## config.mk

```make
export PLATFORM = ihp-sg13g2
export DESIGN_NAME = jtframe_hsize_ctrl
export DESIGN_NICKNAME = d
export VERILOG_FILES = /design/src/rtl/jtframe_hsize_ctrl.sv
export SDC_FILE = /design/constraint.sdc
export NUM_CORES = 1
export LEC_CHECK = 0
export BUFFER_PORTS_ARGS = -buffer_cell sg13g2_buf_2
export CORE_MARGIN = 20
export CORE_UTILIZATION = 25
export CTS_BUF_LIST = sg13g2_buf_4
export CTS_CLUSTER_SIZE = 6
export DETAILED_ROUTE_END_ITERATION = 8
export PLACE_DENSITY = 0.41
export RECOVER_POWER = 50
export SLEW_MARGIN = 20
export SYNTH_ARGS = -nofsm -noshare
export SYNTH_HDL_FRONTEND = slang
export SYNTH_SLANG_ARGS = --single-unit
```

## constraint.sdc

```tcl
create_clock -name clk -period 3.6 [get_ports clk]
set_clock_uncertainty 0.2 [all_clocks]
set_input_delay 0.54 -clock clk [delete_from_list [all_inputs] [get_ports clk]]
set_output_delay 0.54 -clock clk [all_outputs]
set_load 0.01 [all_outputs]
```

## src/rtl/jtframe_hsize_ctrl.sv

```systemverilog
// Horizontal scaler control: measures line timing, locks onto stable video
// and applies scaler settings only at vblank. Option: JTFRAME_HSIZE_WATCHDOG_EN
module jtframe_hsize_ctrl (
    input  logic       clk,
    input  logic       rst,
    input  logic       pxl_cen,
    input  logic       HS,
    input  logic       VS,
    input  logic       HB,
    input  logic       VB,
    input  logic [3:0] req_scale,
    input  logic [4:0] req_offset,
    input  logic       req_enable,
    output logic [3:0] scale,
    output logic [4:0] offset,
    output logic       enable,
    output logic       locked,
    output logic       pending,
    output logic [8:0] htotal,
    output logic [8:0] hactive
);

    typedef enum logic [1:0] {
        UNLOCKED = 2'd0,
        LOCKED   = 2'd1,
        PENDING  = 2'd2
    } state_t;

    state_t     r_state;
    state_t     w_state_nxt;

    logic       r_hs_l;
    logic       r_vs_l;
    logic       r_hb_l;
    logic       r_vb_l;
    logic       w_hs_rise;
    logic       w_vs_rise;
    logic       w_hb_rise;
    logic       w_vb_rise;

    logic [8:0] r_hcnt;
    logic [8:0] r_acnt;
    logic [8:0] w_hcnt_inc;
    logic [8:0] r_htotal_cur;
    logic [8:0] r_hactive_cur;
    logic [8:0] r_htotal_prv;
    logic [8:0] r_hactive_prv;

    logic [1:0] r_stable;
    logic [1:0] w_stable_nxt;
    logic       w_match;
    logic       w_lost;
    logic       w_wd_fire;
    logic       w_req_diff;

    logic [3:0] r_scale;
    logic [4:0] r_offset;
    logic       r_enable;
    logic [3:0] w_scale_nxt;
    logic [4:0] w_offset_nxt;
    logic       w_enable_nxt;

    assign w_hs_rise = pxl_cen & HS & ~r_hs_l;
    assign w_vs_rise = pxl_cen & VS & ~r_vs_l;
    assign w_hb_rise = pxl_cen & HB & ~r_hb_l;
    assign w_vb_rise = pxl_cen & VB & ~r_vb_l;

    // Delayed copies of the timing inputs for edge detection
    always_ff @(posedge clk) begin
        if (rst) begin
            r_hs_l <= 1'b0;
            r_vs_l <= 1'b0;
            r_hb_l <= 1'b0;
            r_vb_l <= 1'b0;
        end else if (pxl_cen) begin
            r_hs_l <= HS;
            r_vs_l <= VS;
            r_hb_l <= HB;
            r_vb_l <= VB;
        end
    end

    // The latched total includes the HS-rise pixel itself so it equals the line length
    assign w_hcnt_inc = (r_hcnt == 9'd511) ? 9'd511 : r_hcnt + 9'd1;

    // Line length measurement between HS rises
    always_ff @(posedge clk) begin
        if (rst) begin
            r_hcnt       <= 9'd0;
            r_htotal_cur <= 9'd0;
        end else if (pxl_cen) begin
            if (w_hs_rise) begin
                r_htotal_cur <= w_hcnt_inc;
                r_hcnt       <= 9'd0;
            end else begin
                r_hcnt <= w_hcnt_inc;
            end
        end
    end

    // Active pixel measurement, closed by HB rise on visible lines
    always_ff @(posedge clk) begin
        if (rst) begin
            r_acnt        <= 9'd0;
            r_hactive_cur <= 9'd0;
        end else if (pxl_cen) begin
            if (w_hb_rise && !VB) begin
                r_hactive_cur <= r_acnt;
                r_acnt        <= 9'd0;
            end else if (!HB && !VB && r_acnt != 9'd511) begin
                r_acnt <= r_acnt + 9'd1;
            end
        end
    end

`ifdef JTFRAME_HSIZE_WATCHDOG_EN
    logic [10:0] r_wd;

    assign w_wd_fire = pxl_cen & ~w_hs_rise & (r_wd == 11'd1023);

    // Missing-HS watchdog, saturates at 1024 until the next HS rise
    always_ff @(posedge clk) begin
        if (rst) begin
            r_wd <= 11'd0;
        end else if (pxl_cen) begin
            if (w_hs_rise) begin
                r_wd <= 11'd0;
            end else if (r_wd != 11'd1024) begin
                r_wd <= r_wd + 11'd1;
            end
        end
    end
`else
    assign w_wd_fire = 1'b0;
`endif

    assign w_match = (r_htotal_cur == r_htotal_prv) &&
                     (r_hactive_cur == r_hactive_prv) &&
                     (r_htotal_cur != 9'd511) &&
                     (r_hactive_cur != 9'd511);

    assign w_lost = (w_vs_rise & ~w_match) | w_wd_fire;

    assign w_req_diff = {req_scale, req_offset, req_enable} !=
                        {r_scale, r_offset, r_enable};

    // Frame-to-frame stability counter
    always_comb begin
        w_stable_nxt = r_stable;
        if (w_wd_fire) begin
            w_stable_nxt = 2'd0;
        end else if (w_vs_rise) begin
            if (w_match) begin
                w_stable_nxt = (r_stable == 2'd3) ? 2'd3 : r_stable + 2'd1;
            end else begin
                w_stable_nxt = 2'd0;
            end
        end
    end

    // Stability state and per-frame measurement snapshot
    always_ff @(posedge clk) begin
        if (rst) begin
            r_stable      <= 2'd0;
            r_htotal_prv  <= 9'd0;
            r_hactive_prv <= 9'd0;
            htotal        <= 9'd0;
            hactive       <= 9'd0;
        end else begin
            r_stable <= w_stable_nxt;
            if (w_vs_rise) begin
                r_htotal_prv  <= r_htotal_cur;
                r_hactive_prv <= r_hactive_cur;
                htotal        <= r_htotal_cur;
                hactive       <= r_hactive_cur;
            end
        end
    end

    // Lock FSM next state and applied settings
    always_comb begin
        w_state_nxt  = r_state;
        w_scale_nxt  = r_scale;
        w_offset_nxt = r_offset;
        w_enable_nxt = r_enable;
        unique case (r_state)
            UNLOCKED: begin
                w_enable_nxt = 1'b0;
                if (w_vs_rise && !w_wd_fire && w_stable_nxt == 2'd3) begin
                    w_state_nxt  = LOCKED;
                    w_scale_nxt  = req_scale;
                    w_offset_nxt = req_offset;
                    w_enable_nxt = req_enable;
                end
            end
            LOCKED: begin
                if (w_lost) begin
                    w_state_nxt  = UNLOCKED;
                    w_enable_nxt = 1'b0;
                end else if (w_req_diff) begin
                    w_state_nxt = PENDING;
                end
            end
            PENDING: begin
                if (w_lost) begin
                    w_state_nxt  = UNLOCKED;
                    w_enable_nxt = 1'b0;
                end else if (w_vb_rise) begin
                    w_state_nxt  = LOCKED;
                    w_scale_nxt  = req_scale;
                    w_offset_nxt = req_offset;
                    w_enable_nxt = req_enable;
                end else if (!w_req_diff) begin
                    w_state_nxt = LOCKED;
                end
            end
            default: begin
                w_state_nxt  = UNLOCKED;
                w_enable_nxt = 1'b0;
            end
        endcase
    end

    // Lock FSM state and applied settings registers
    always_ff @(posedge clk) begin
        if (rst) begin
            r_state  <= UNLOCKED;
            r_scale  <= 4'd0;
            r_offset <= 5'd0;
            r_enable <= 1'b0;
        end else begin
            r_state  <= w_state_nxt;
            r_scale  <= w_scale_nxt;
            r_offset <= w_offset_nxt;
            r_enable <= w_enable_nxt;
        end
    end

    assign scale   = r_scale;
    assign offset  = r_offset;
    assign enable  = r_enable;
    assign locked  = (r_state != UNLOCKED);
    assign pending = (r_state == PENDING);

endmodule

```

# ---- Word level (Yosys, flattened, before mapping)
# Cells that the tools add are included.
dict set report word_totals {
  inputBits 17
  out_inout_bits 30
  register_bits 72
  elab_cells 96
}
dict set report op_classes {
  muxes 27
  n_eq_ne 18
  n_addsub 3
  n_reduce_logical 19
  bitwise_logic 14
}
# op count
set ops {}
lappend ops {{$mux 9} 4}
lappend ops {{$ne 9x9->1 const B} 3}
lappend ops {{$add 9x1->9 const B} 2}
lappend ops {{$eq 9x9->1} 2}
lappend ops {{$mux 2} 9}
lappend ops {{$mux 5} 3}
lappend ops {{$mux 4} 3}
lappend ops {{$ne 10x10->1} 1}
lappend ops {{$pmux 5 s2} 1}
lappend ops {{$and 1x1->1} 9}
lappend ops {{$eq 9x9->1 const B} 1}
lappend ops {{$pmux 4 s2} 1}
lappend ops {{$reduce_and 2->1} 4}
lappend ops {{$logic_and 1x1->1} 7}
lappend ops {{$eq 2x2->1 const B} 3}
lappend ops {{$ne 2x2->1 const B} 3}
lappend ops {{$pmux 2 s3} 1}
lappend ops {{$reduce_bool 2->1} 3}
lappend ops {{$not 1->1} 5}
lappend ops {{$mux 1} 4}
lappend ops {{$ne 4x3->1 const B} 1}
lappend ops {{$reduce_and 4->1} 1}
lappend ops {{$ne 3x1->1 const B} 1}
lappend ops {{$ne 3x3->1 const B} 1}
lappend ops {{7 further kinds} 8}

# ---- Depth between registers and ports, before layout
# Gate-level depths: netlist (run 1).
dict set report depth {
  ltp_word 10
  mapped_depth 9
  depth_no_buf 6
}

# ---- Worst setup path after synthesis (run 1)
# Ideal clock, no wire load.
dict set report synth_path {
  path_type {input port to flip-flop}
  start {input port pxl_cen}
  end {register r_offset[0] (netlist: offset[0])}
  path_buffers 2
  setup_slack_ns 1.902
  stages 8
  required_ns 3.278
  arrival_time_ns 1.377
  setup_ns 0.122
  cell_sequence {buf_2 > inv_2 > nor3_2 > nand3_1 > o21ai_1 > nor2b_1 > buf_4 > mux2_1}
}
dict set report synth_between {
  elab_chain_len 7
  word_cells_on_any_way 12
  classes_between {eq/ne: 4; mux: 1; bitwise: 5; reduce/logical: 2}
}
# element line_no
set synth_lines {}
lappend synth_lines {{start, declared} 6} ;# input logic pxl_cen,
lappend synth_lines {{$and 1x1->1 (2 in a row)} 64} ;# assign w_vs_rise = pxl_cen & VS & ~r_vs_l;
lappend synth_lines {{$mux 2} 152} ;# end else if (w_vs_rise) begin
lappend synth_lines {{$eq 2x2->1} 189} ;# if (w_vs_rise && !w_wd_fire && w_stable_nxt == 2'd3) begin
lappend synth_lines {{$logic_and 1x1->1} 189}
lappend synth_lines {{$ne 2x2->1 (no source line)} n/a}
lappend synth_lines {{$reduce_and 4->1 (no source line) *} n/a}
lappend synth_lines {{end signal, assigned} 234} ;# r_offset <= w_offset_nxt;
lappend synth_lines {{end, declared} 57} ;# logic [4:0] r_offset;
# Every way passes the cells marked *; elsewhere a longest branch is shown, timed or not.
# A chain may end at the register's enable or synchronous reset.

# ---- Final worst setup path (run 1)
dict set report layout_path {
  start {input port pxl_cen}
  end {register r_offset[2] (netlist: offset[2])}
}
# The elaborated chain is that of the path after synthesis.

==> qor.yml, run 1 <==
run_status:
  status: "complete, but fails checks"
  violations: "fanout limit"
logic_synthesis:
  ys_ff_latch: 72
  avgSynthCellArea_sq_um: 16.7
  synth_top_cell_area_share: 0.517
  netlist-cell-type-count: 33
  yosys_warnings: 1
  syn_inst: 409
  ys_seq_area_frac: 0.517
  synth_area_sq_um: 6820
  synthTopCellsByArea: "dfrbpq_1, nand2_1, xnor2_1"
  yosysTopAreaCell: "dfrbpq_1"
sta:
  setup_slack_ns: 1.73
  tightest_slew_ns: 0.368
  setup_tns_ns: 0
  grt_setup_unrepaired: "no"
  maxSlewHeadroom: 0.853
  finalHoldViolCount: 0
  fmax_mhz: 535
  setup_viol: 0
  drv_fanout: 1
  min_period_ns: 1.87
  post-route-period-util: 0.519
  report.final.slew_viol_count: 0
critical_path:
  cp-end-kind: "register"
  cp.arrival_ns: 1.85
  path_delay_family: "buffers and inverters"
  cp_slowest_cell: "buf_1"
  start_kind: "primary input"
  required_ns: 3.58
  cpMostUsedCell: "buf_1"
  cp_max_fo: 8
  path_class: "primary input to register"
  cpPeakStageDelay_ns: 0.24
  cp_cell_sequence: "buf_1, buf_1, inv_1, nor3_1, nand3_1, o21ai_1, nor2b_1, buf_1, mux2_1"
  path_buf_inv: 4
floorplan:
  start_util: 0.261
  die_w_microns: 205
  core_sq_um: 26100
  die_h_microns: 205
  rows: 42
  ios: 47
  die_area_sq_um: 42100
  num_tap_cells: 0
routing:
  wl_per_cell_microns: 23.5
  viasPerCell: 5.28
  dr.pass1.iters: 4
  drt_iter0_markers: 142
  drtAntennaViolNets: 0
  drcViolationCount: 0
  totalWireLength_microns: 13100
  via_count: 2939
global_route:
  first_global_vias: 3130
  grt_overflow: 0
  grt_max_degree: 17
  antenna_found_initial: 0
  gr-usage-all-layers: 0.0447
  grt_pass1_wl_microns: 21000
min_path:
  hold_path_class: "register to register"
placement:
  io_buffers: 46
  place_congestion: 0.480
  hpwl_microns: 10400
  pre_cts_slack_ns: 1.49
clock_tree:
  holdBufCountCts: 0
  clk_pin_slew_ns: 0.05
  cts_num_sinks: 72
  cts_setup_buffers: 0
  cts_root_buf: "buf_4"
  htreeDepth: 4
  clk_path_buf_depth: 2
  cts-buffers-inserted: 17
  cts_resized: 0
  clk_latency_ns: 0.30
  cts_tree: "done"
layout:
  fillers: 1809
  regArea_sq_um: 3530
  nets: 568
  drive_gt1_frac: 0.0610
  num_antenna_cells: 0
  multi_input_area_sq_um: 3010
  synthToLayoutAreaGrowth_pct: 16.7
flow_run:
  maxCapViolCount: 0
power_and_ir_drop:
  finalPower_uw: 1540
  p_per_area_nw_per_um2: 193
  ir_worst_vdd_mv: 3.34
  p_leak_uw: 1.15
==> worst reg2reg max path: stages, from the launching register on <==
cell	delay [ns]
dfrbpq_1	0.24
xnor2_1	0.14
nand4_1	0.14
nor4_1	0.27
a21oi_1	0.15
nor2b_1	0.13
buf_1	0.24
mux2_1	0.21
==> layout by cell type, fill, tap and decap left out, types with 8 or more instances in the layout <==
cell type,count
inv_1,20
nor2_1,20
a21o_1,9
buf_4,17
nor2b_1,23
nand2_1,77
buf_2,16
mux2_1,10
buf_1,56
xnor2_1,32
dfrbpq_1,72
a22oi_1,8
xor2_1,8
o21ai_1,11
tiehi,72
a21oi_1,47
nand3_1,9
nor3_1,9
nand4_1,11
==> metrics by stage <==
stage | hold WS (ns) | instance area (sq um) | utilization | cells
CTS | 0.112 | 8030 | 0.307 | 557
global placement | 0.0920 | 7740 | 0.296 | 532
floorplan | 0.0732 | 7340 | - | 480
global route | 0.132 | 7960 | 0.305 | 557
finish | 0.107 | 7960 | 0.305 | 557
detailed placement | 0.0981 | 7740 | 0.296 | 532
==> registers in the layout, indices dropped and copies added, names as in the netlist <==
name / flops
enable: 1
offset: 5
r_acnt: 9
r_hactive_cur: 9
r_hactive_prv: 9
r_hb_l: 1
r_hcnt: 9
r_hs_l: 1
r_htotal_cur: 9
r_htotal_prv: 9
r_stable: 2
r_state: 2
r_vb_l: 1
r_vs_l: 1
scale: 4
==> power by group <==
| part | internal [uW] | switching, uW |
|---|---|---|
| clock | 178 | 197 |
| sequential | 1090 | 4.40 |
| combinational | 24.3 | 44.3 |
==> layer usage <==
| metal | GRT usage | vias to the layer above | wire length (microns) |
|---|---|---|---|
| Metal5 | 0 | - | 0 |
| Metal3 | 0.0724 | 16 | 5960 |
| Metal4 | 0 | 0 | 51 |
| Metal2 | 0.110 | 1269 | 7110 |
| Metal1 | - | 1654 | - |
==> path summary, 6_finish.rpt <==
check	start	endpoint	slack, ns	cells past startpoint
worst max-delay path	pxl_cen	offset[2]	1.73	9
worst min-delay path	r_acnt[7]	r_hactive_cur[7]	0.11	2
worst max register to register	r_hactive_cur[3]	offset[2]	1.76	7
worst min register to register	r_acnt[7]	r_hactive_cur[7]	0.11	2
==> cell families (layout without fill, tap and decap cells) <==
| family | after synthesis | after routing | synth area share |
|---|---|---|---|
| flops | 72 | 72 | 0.517 |
| simple gates | 178 | 178 | 0.221 |
| other cells | 1 | 72 | 0.00106 |
| xor+xnor | 40 | 40 | 0.0851 |
| compound gates | 76 | 76 | 0.109 |
| mux | 10 | 10 | 0.0266 |
| buf+inv | 32 | 109 | 0.0402 |
==> cell usage after synthesis <==
cell type  number
nand2_1        77
inv_2           1
nand2b_1        7
or2_1           3
xor2_1          8
and2_1          7
inv_1          11
a21oi_1        47
xnor2_1        32
mux2_1         10
a221oi_1        1
tiehi           1
buf_4           3
nor4_1          3
buf_1          11
dfrbpq_1       72
and3_1          1
nor3_2          1
nor3_1          8
nor2_2          1
and4_1          3
buf_2           4
buf_8           2
nand3b_1        2
a21o_1          9
nor2b_1        23
or4_1           1
nand4_1        11
or3_1           1
o21ai_1        11
nand3_1         9
a22oi_1         8
nor2_1         20
==> layout make-up <==
type                       instances  area share
clock buffer                      17      0.0310
timing repair buffer              72      0.0693
clock inverter                     8     0.00547
tie                               72      0.0656
sequential                        72       0.443
inverter                          12     0.00820
multi-input combinational        304       0.378
(Power assumes the default switching activity.)
==> inputs of run 2 (changes only) <==
Clock period 3.6 ns to 1.76 ns, I/O delays scaled along.
==> run 2 against run 1 <==
Compared with the run above: cell area up 3.8%; sequential share of layout area down 1.6 points; the flow still finishes with violations (fanout limit); register-to-register slack worse by 1.6 ns; final cell count up 5.4%; power up 110%; clock power up 100%; sequential power up 100%; core utilization up 1.1 points; setup slack worse by 1.6 ns; hold slack worse by 0.090 ns; die area unchanged.
==> qor.yml, run 2 (synthesis gave the netlist of run 1 again) <==
routing:
  drtAntennaViolNets: 0  # unchanged
  drt_iter0_markers: 59  # -58%
  viasPerCell: 5.22  # -1.0%
  wl_per_cell_microns: 23.8  # +0.96%
  dr.pass1.iters: 4  # unchanged
  drcViolationCount: 0  # unchanged
  via_count: 3066  # +4.3%
  totalWireLength_microns: 14000  # +6.4%
critical_path:
  start_kind: "primary input"
  cp_max_fo: 5  # -3
  cp.arrival_ns: 1.57  # -0.28 ns
  required_ns: 1.71  # -1.87 ns
  cp-end-kind: "register"
  path_class: "primary input to register"
global_route:
  grt_overflow: 0  # unchanged
  grt_max_degree: 17  # unchanged
  antenna_found_initial: 0  # unchanged
  gr-usage-all-layers: 0.0465  # +0.00184
  grt_pass1_wl_microns: 22000  # +4.7%
  first_global_vias: 3335  # +6.5%
floorplan:
  die_w_microns: 205  # unchanged
  die_h_microns: 205  # unchanged
  start_util: 0.261  # unchanged
  die_area_sq_um: 42100  # unchanged
  core_sq_um: 26100  # unchanged
  num_tap_cells: 0  # unchanged
  ios: 47  # unchanged
  rows: 42  # unchanged
power_and_ir_drop:
  p_sw_frac: 0.160  # +0.000601
  ir_worst_vdd_mv: 2.91  # -13%
  p_per_area_nw_per_um2: 382  # +98%
  comb_power_share: 0.049  # +0.004
  p_leak_uw: 1.13  # -1.3%
  p_int_uw: 2650  # +110%
  power.switching_uw: 506  # +110%
  p_clk_frac: 0.243  # -0.002
  seqPwrFrac: 0.708  # -0.003
run_status:
  violations: "fanout limit"
  status: "complete, but fails checks"
layout:
  fillers: 1781  # -1.5%
  final_cell_mix: "buf_1, nand2_1, dfrbpq_1, tiehi, a21oi_1"
  num_antenna_cells: 0  # unchanged
  fin_area_sq_um: 8260  # +3.8%
  drive_gt1_frac: 0.0630  # +0.00199
  final_common_cell: "buf_1"
  nets: 598  # +5.3%
  multi_input_area_sq_um: 3030  # +0.72%
  synthToLayoutAreaGrowth_pct: 21.1
  fin_cells: 587  # +5.4%
  regArea_sq_um: 3530  # unchanged
placement:
  place_area_sq_um: 7940  # +2.6%
  place_congestion: 0.484  # +0.79%
  io_buffers: 46  # unchanged
  hpwl_microns: 11200  # +7.2%
  dpl.cell_count: 557  # +4.7%
sta:
  post-route-period-util: 0.922
  setup_tns_ns: 0  # unchanged
  maxSlewHeadroom: 0.860  # +0.00659
  drv_fanout: 1  # unchanged
  tightest_slew_ns: 0.352  # -0.0165 ns
  fmax_mhz: 616
  min_period_ns: 1.62
  setup_viol: 0  # unchanged
  finalHoldViolCount: 0  # unchanged
  report.final.slew_viol_count: 0  # unchanged
  grt_setup_unrepaired: "no"
clock_tree:
  cts_num_sinks: 72  # unchanged
  htreeDepth: 4  # unchanged
  clk_pin_slew_ns: 0.05  # about the same
  cts_setup_buffers: 0  # unchanged
  cts-buffers-inserted: 17  # unchanged
  clk_latency_ns: 0.29  # about the same
  cts_tree: "done"
  clk_path_buf_depth: 2  # unchanged
  cts_root_buf: "buf_4"
flow_run:
  maxCapViolCount: 0  # unchanged
min_path:
  hold_path_class: "primary input to register"
[run 2: power groups by stage]
stage | sequential [uW] | clock [uW] | combinational (uW)
global placement | 2260 | 0 | 151
CTS | 2230 | 805 | 158
finish | 2230 | 767 | 156
global route | 2230 | 876 | 178
floorplan | 2260 | 0 | 99.4
detailed placement | 2260 | 0 | 150
[run 2: cell type report]
class | instances | share of cell area
clock inverters | 8 | 0.00527
repair buffers | 102 | 0.100
inverters | 12 | 0.00812
multi-input cells | 304 | 0.366
tie cells | 72 | 0.0632
clock buffers | 17 | 0.0299
flip-flops and latches | 72 | 0.427
[run 2: final timing paths]
path         slack [ns]  depth (start not counted)             from               end
max reg2reg        0.18                          7  r_htotal_prv[4]         offset[1]
min                0.02                          3          pxl_cen            r_hs_l
min reg2reg        0.10                          2        r_acnt[8]  r_hactive_cur[8]
max                0.14                          8               VB         r_acnt[7]
[run 2: through the flow]
step / power (uW) / util / hold WS (ns) / setup WS, ns
2_1_floorplan: 2360 / - / 0.0732 / 0.338
3_3_place_gp: 2410 / 0.304 / 0.0884 / 0.0321
3_5_place_dp: 2410 / 0.304 / 0.0929 / 0.0344
4_1_cts: 3200 / 0.318 / 0.00491 / 0.00816
5_1_grt: 3290 / 0.316 / 0.00322 / 0.0376
6_report: 3160 / 0.316 / 0.0165 / 0.137
[run 2: per-layer routing]
metal | vias up | wire (microns) | track usage
Metal3 | 9 | 6570 | 0.0794
Metal5 | - | 0 | 0
Metal2 | 1351 | 7360 | 0.110
Metal1 | 1706 | - | -
Metal4 | 0 | 29 | 0
[run 2: worst max-delay path, cell delays in order]
cell and delay, ns:
dlygate4sd3_1 0.36, buf_1 0.10, nand2b_1 0.13, nor2_2 0.12
and4_1 0.24, and2_1 0.13, nand3_1 0.09, a221oi_1 0.13
[run 2: timing repair]
item,in CTS,in global routing
hold endpoints to repair,5,0
hold buffers,5,0
resized for setup,0,2
endpoints found under the setup margin,0,9
==> inputs of run 3 (changes only) <==
Settings changed: MAX_ROUTING_LAYER from default to Metal4.
==> run 3 against run 2 <==
Compared with the run above: the run still ends with fanout limit unresolved; non-clock buffer count unchanged; first-iteration DRC count up 10%; sequential power about the same; sequential cell count unchanged; highest routed layer unchanged.
==> qor.yml, run 3 (synthesis gave the netlist of run 1 again) <==
run_status:
  status: "complete, but fails checks"
  violations: "fanout limit"
clock_tree:
  cts_root_buf: "buf_4"
  clk_path_buf_depth: 2  # unchanged
  clk_pin_slew_ns: 0.04  # about the same
  cts-buffers-inserted: 17  # unchanged
  htreeDepth: 4  # unchanged
  cts_num_sinks: 72  # unchanged
  cts_tree: "done"
  clk_latency_ns: 0.29  # about the same
power_and_ir_drop:
  ir_worst_vdd_mv: 2.90  # -0.22%
  p_clk_frac: 0.243  # about the same
  p_per_area_nw_per_um2: 382  # about the same
  p_leak_uw: 1.13  # unchanged
  p_int_uw: 2650  # about the same
  comb_power_share: 0.049  # about the same
  p_sw_frac: 0.160  # -0.000382
  power.switching_uw: 505  # -0.28%
  seqPwrFrac: 0.708  # about the same
floorplan:
  die_h_microns: 205  # unchanged
  die_area_sq_um: 42100  # unchanged
  core_sq_um: 26100  # unchanged
  num_tap_cells: 0  # unchanged
  die_w_microns: 205  # unchanged
  ios: 47  # unchanged
  start_util: 0.261  # unchanged
  rows: 42  # unchanged
placement:
  place_congestion: 0.597  # +24%
  dpl.cell_count: 557  # unchanged
  hpwl_microns: 11200  # unchanged
  io_buffers: 46  # unchanged
critical_path:
  r2r_cells: 7  # unchanged
  cp-end-kind: "register"
  cp.arrival_ns: 1.58  # about the same
  required_ns: 1.70  # about the same
  cpPeakStageDelay_ns: 0.36  # about the same
  path_class: "primary input to register"
  cp_max_fo: 5  # unchanged
  cp_cell_sequence: "dlygate4sd3_1, buf_1, nand2b_1, nor2_2, and4_1, and2_1, nand3_1, a221oi_1"
  start_kind: "primary input"
  path_buf_inv: 2  # unchanged
  cp_slowest_cell: "dlygate4sd3_1"
  path_depth: 8  # unchanged
  path_delay_family: "simple AND/OR/NAND/NOR gates"
flow_run:
  maxCapViolCount: 0  # unchanged
sta:
  drv_fanout: 1  # unchanged
  maxSlewHeadroom: 0.858  # -0.00208
  setup_viol: 0  # unchanged
  min_period_ns: 1.63  # +0.00990 ns
  finalHoldViolCount: 0  # unchanged
  tightest_slew_ns: 0.357  # +0.00521 ns
  setup_tns_ns: 0  # unchanged
  fmax_mhz: 612  # -0.61%
  grt_setup_unrepaired: "no"
  report.final.slew_viol_count: 0  # unchanged
  post-route-period-util: 0.928  # +0.00562
min_path:
  holdPathStages: 3  # unchanged
  hold_path_class: "primary input to register"
routing:
  drcViolationCount: 0  # unchanged
  wl_per_cell_microns: 23.7  # -0.23%
  wl_metal4_microns: 18  # -38%
  wl_metal2_microns: 7360  # +0.11%
  dr.pass1.iters: 4  # unchanged
  totalWireLength_microns: 13900  # -0.23%
  routed-wl-metal3_microns: 6540  # -0.46%
  viasPerCell: 5.21  # -0.23%
  drtAntennaViolNets: 0  # unchanged
  drt_iter0_markers: 65  # +10%
  via_count: 3059  # -0.23%
global_route:
  grt_pass1_wl_microns: 22000  # -0.10%
  antenna_found_initial: 0  # unchanged
  grt_overflow: 0  # unchanged
  gr-usage-all-layers: 0.0643  # +0.0178
  grt_max_degree: 17  # unchanged
  first_global_vias: 3360  # +0.75%
layout:
  fillers: 1781  # unchanged
  num_antenna_cells: 0  # unchanged
  nets: 598  # unchanged
  fin_cells: 587  # unchanged
  synthToLayoutAreaGrowth_pct: 21.1  # unchanged
  final_cell_mix: "buf_1, nand2_1, dfrbpq_1, tiehi, a21oi_1"
  final_common_cell: "buf_1"
  drive_gt1_frac: 0.0630  # unchanged
[run 3: stage by stage]
| step | setup slack [ns] | util | total power [uW] | instance area (sq um) | hold WS, ns |
|---|---|---|---|---|---|
| 2_1_floorplan | 0.338 | - | 2360 | 7340 | 0.0732 |
| 3_3_place_gp | 0.0321 | 0.304 | 2410 | 7940 | 0.0884 |
| 3_5_place_dp | 0.0344 | 0.304 | 2410 | 7940 | 0.0929 |
| 4_1_cts | 0.00816 | 0.318 | 3200 | 8310 | 0.00491 |
| 5_1_grt | 0.0362 | 0.316 | 3290 | 8260 | 0.00440 |
| 6_report | 0.127 | 0.316 | 3160 | 8260 | 0.0185 |
[run 3: area by class of cell]
cell class	instances	area (sq um)	share of cell area
sequential	72	3530	0.427
multi-input combinational	304	3030	0.366
timing repair buffer	102	827	0.100
tie	72	523	0.0632
clock buffer	17	247	0.0299
inverter	12	67.1	0.00812
clock inverter	8	43.5	0.00527
[run 3: repair_timing]
action | in CTS | in global routing
endpoints found under the hold margin | 5 | 0
hold buffers | 5 | 0
setup endpoints to repair | 0 | 9
setup buffers | 0 | 0
resized for setup | 0 | 2
[run 3: path summary, 6_finish.rpt]
kind                    from               end  slack, ns
max                       VB         r_acnt[7]       0.13
min                  pxl_cen            r_hs_l       0.02
max reg2reg  r_htotal_prv[4]         offset[1]       0.20
min reg2reg        r_acnt[8]  r_hactive_cur[8]       0.10
[run 3: power groups by stage]
stage          clock network, uW  registers, uW  logic (uW)
2_1_floorplan                  0           2260        99.4
3_3_place_gp                   0           2260         151
3_5_place_dp                   0           2260         150
4_1_cts                      805           2230         158
5_1_grt                      875           2230         178
6_report                     766           2230         155
[run 3: worst register-to-register path, stage delays in order, from the launching register on]
cell	delay [ns]
dfrbpq_1	0.19
xnor2_1	0.10
nand4_1	0.21
nor4_2	0.23
a21oi_1	0.13
nor2b_2	0.11
buf_8	0.12
mux2_1	0.16
[run 3: per-layer routing]
layer / share of wire / track usage / vias to the layer above
Metal5: 0 / - / -
Metal1: - / - / 1708
Metal4: 0.0013 / 0 / 0
Metal3: 0.47 / 0.0796 / 6
Metal2: 0.53 / 0.109 / 1345
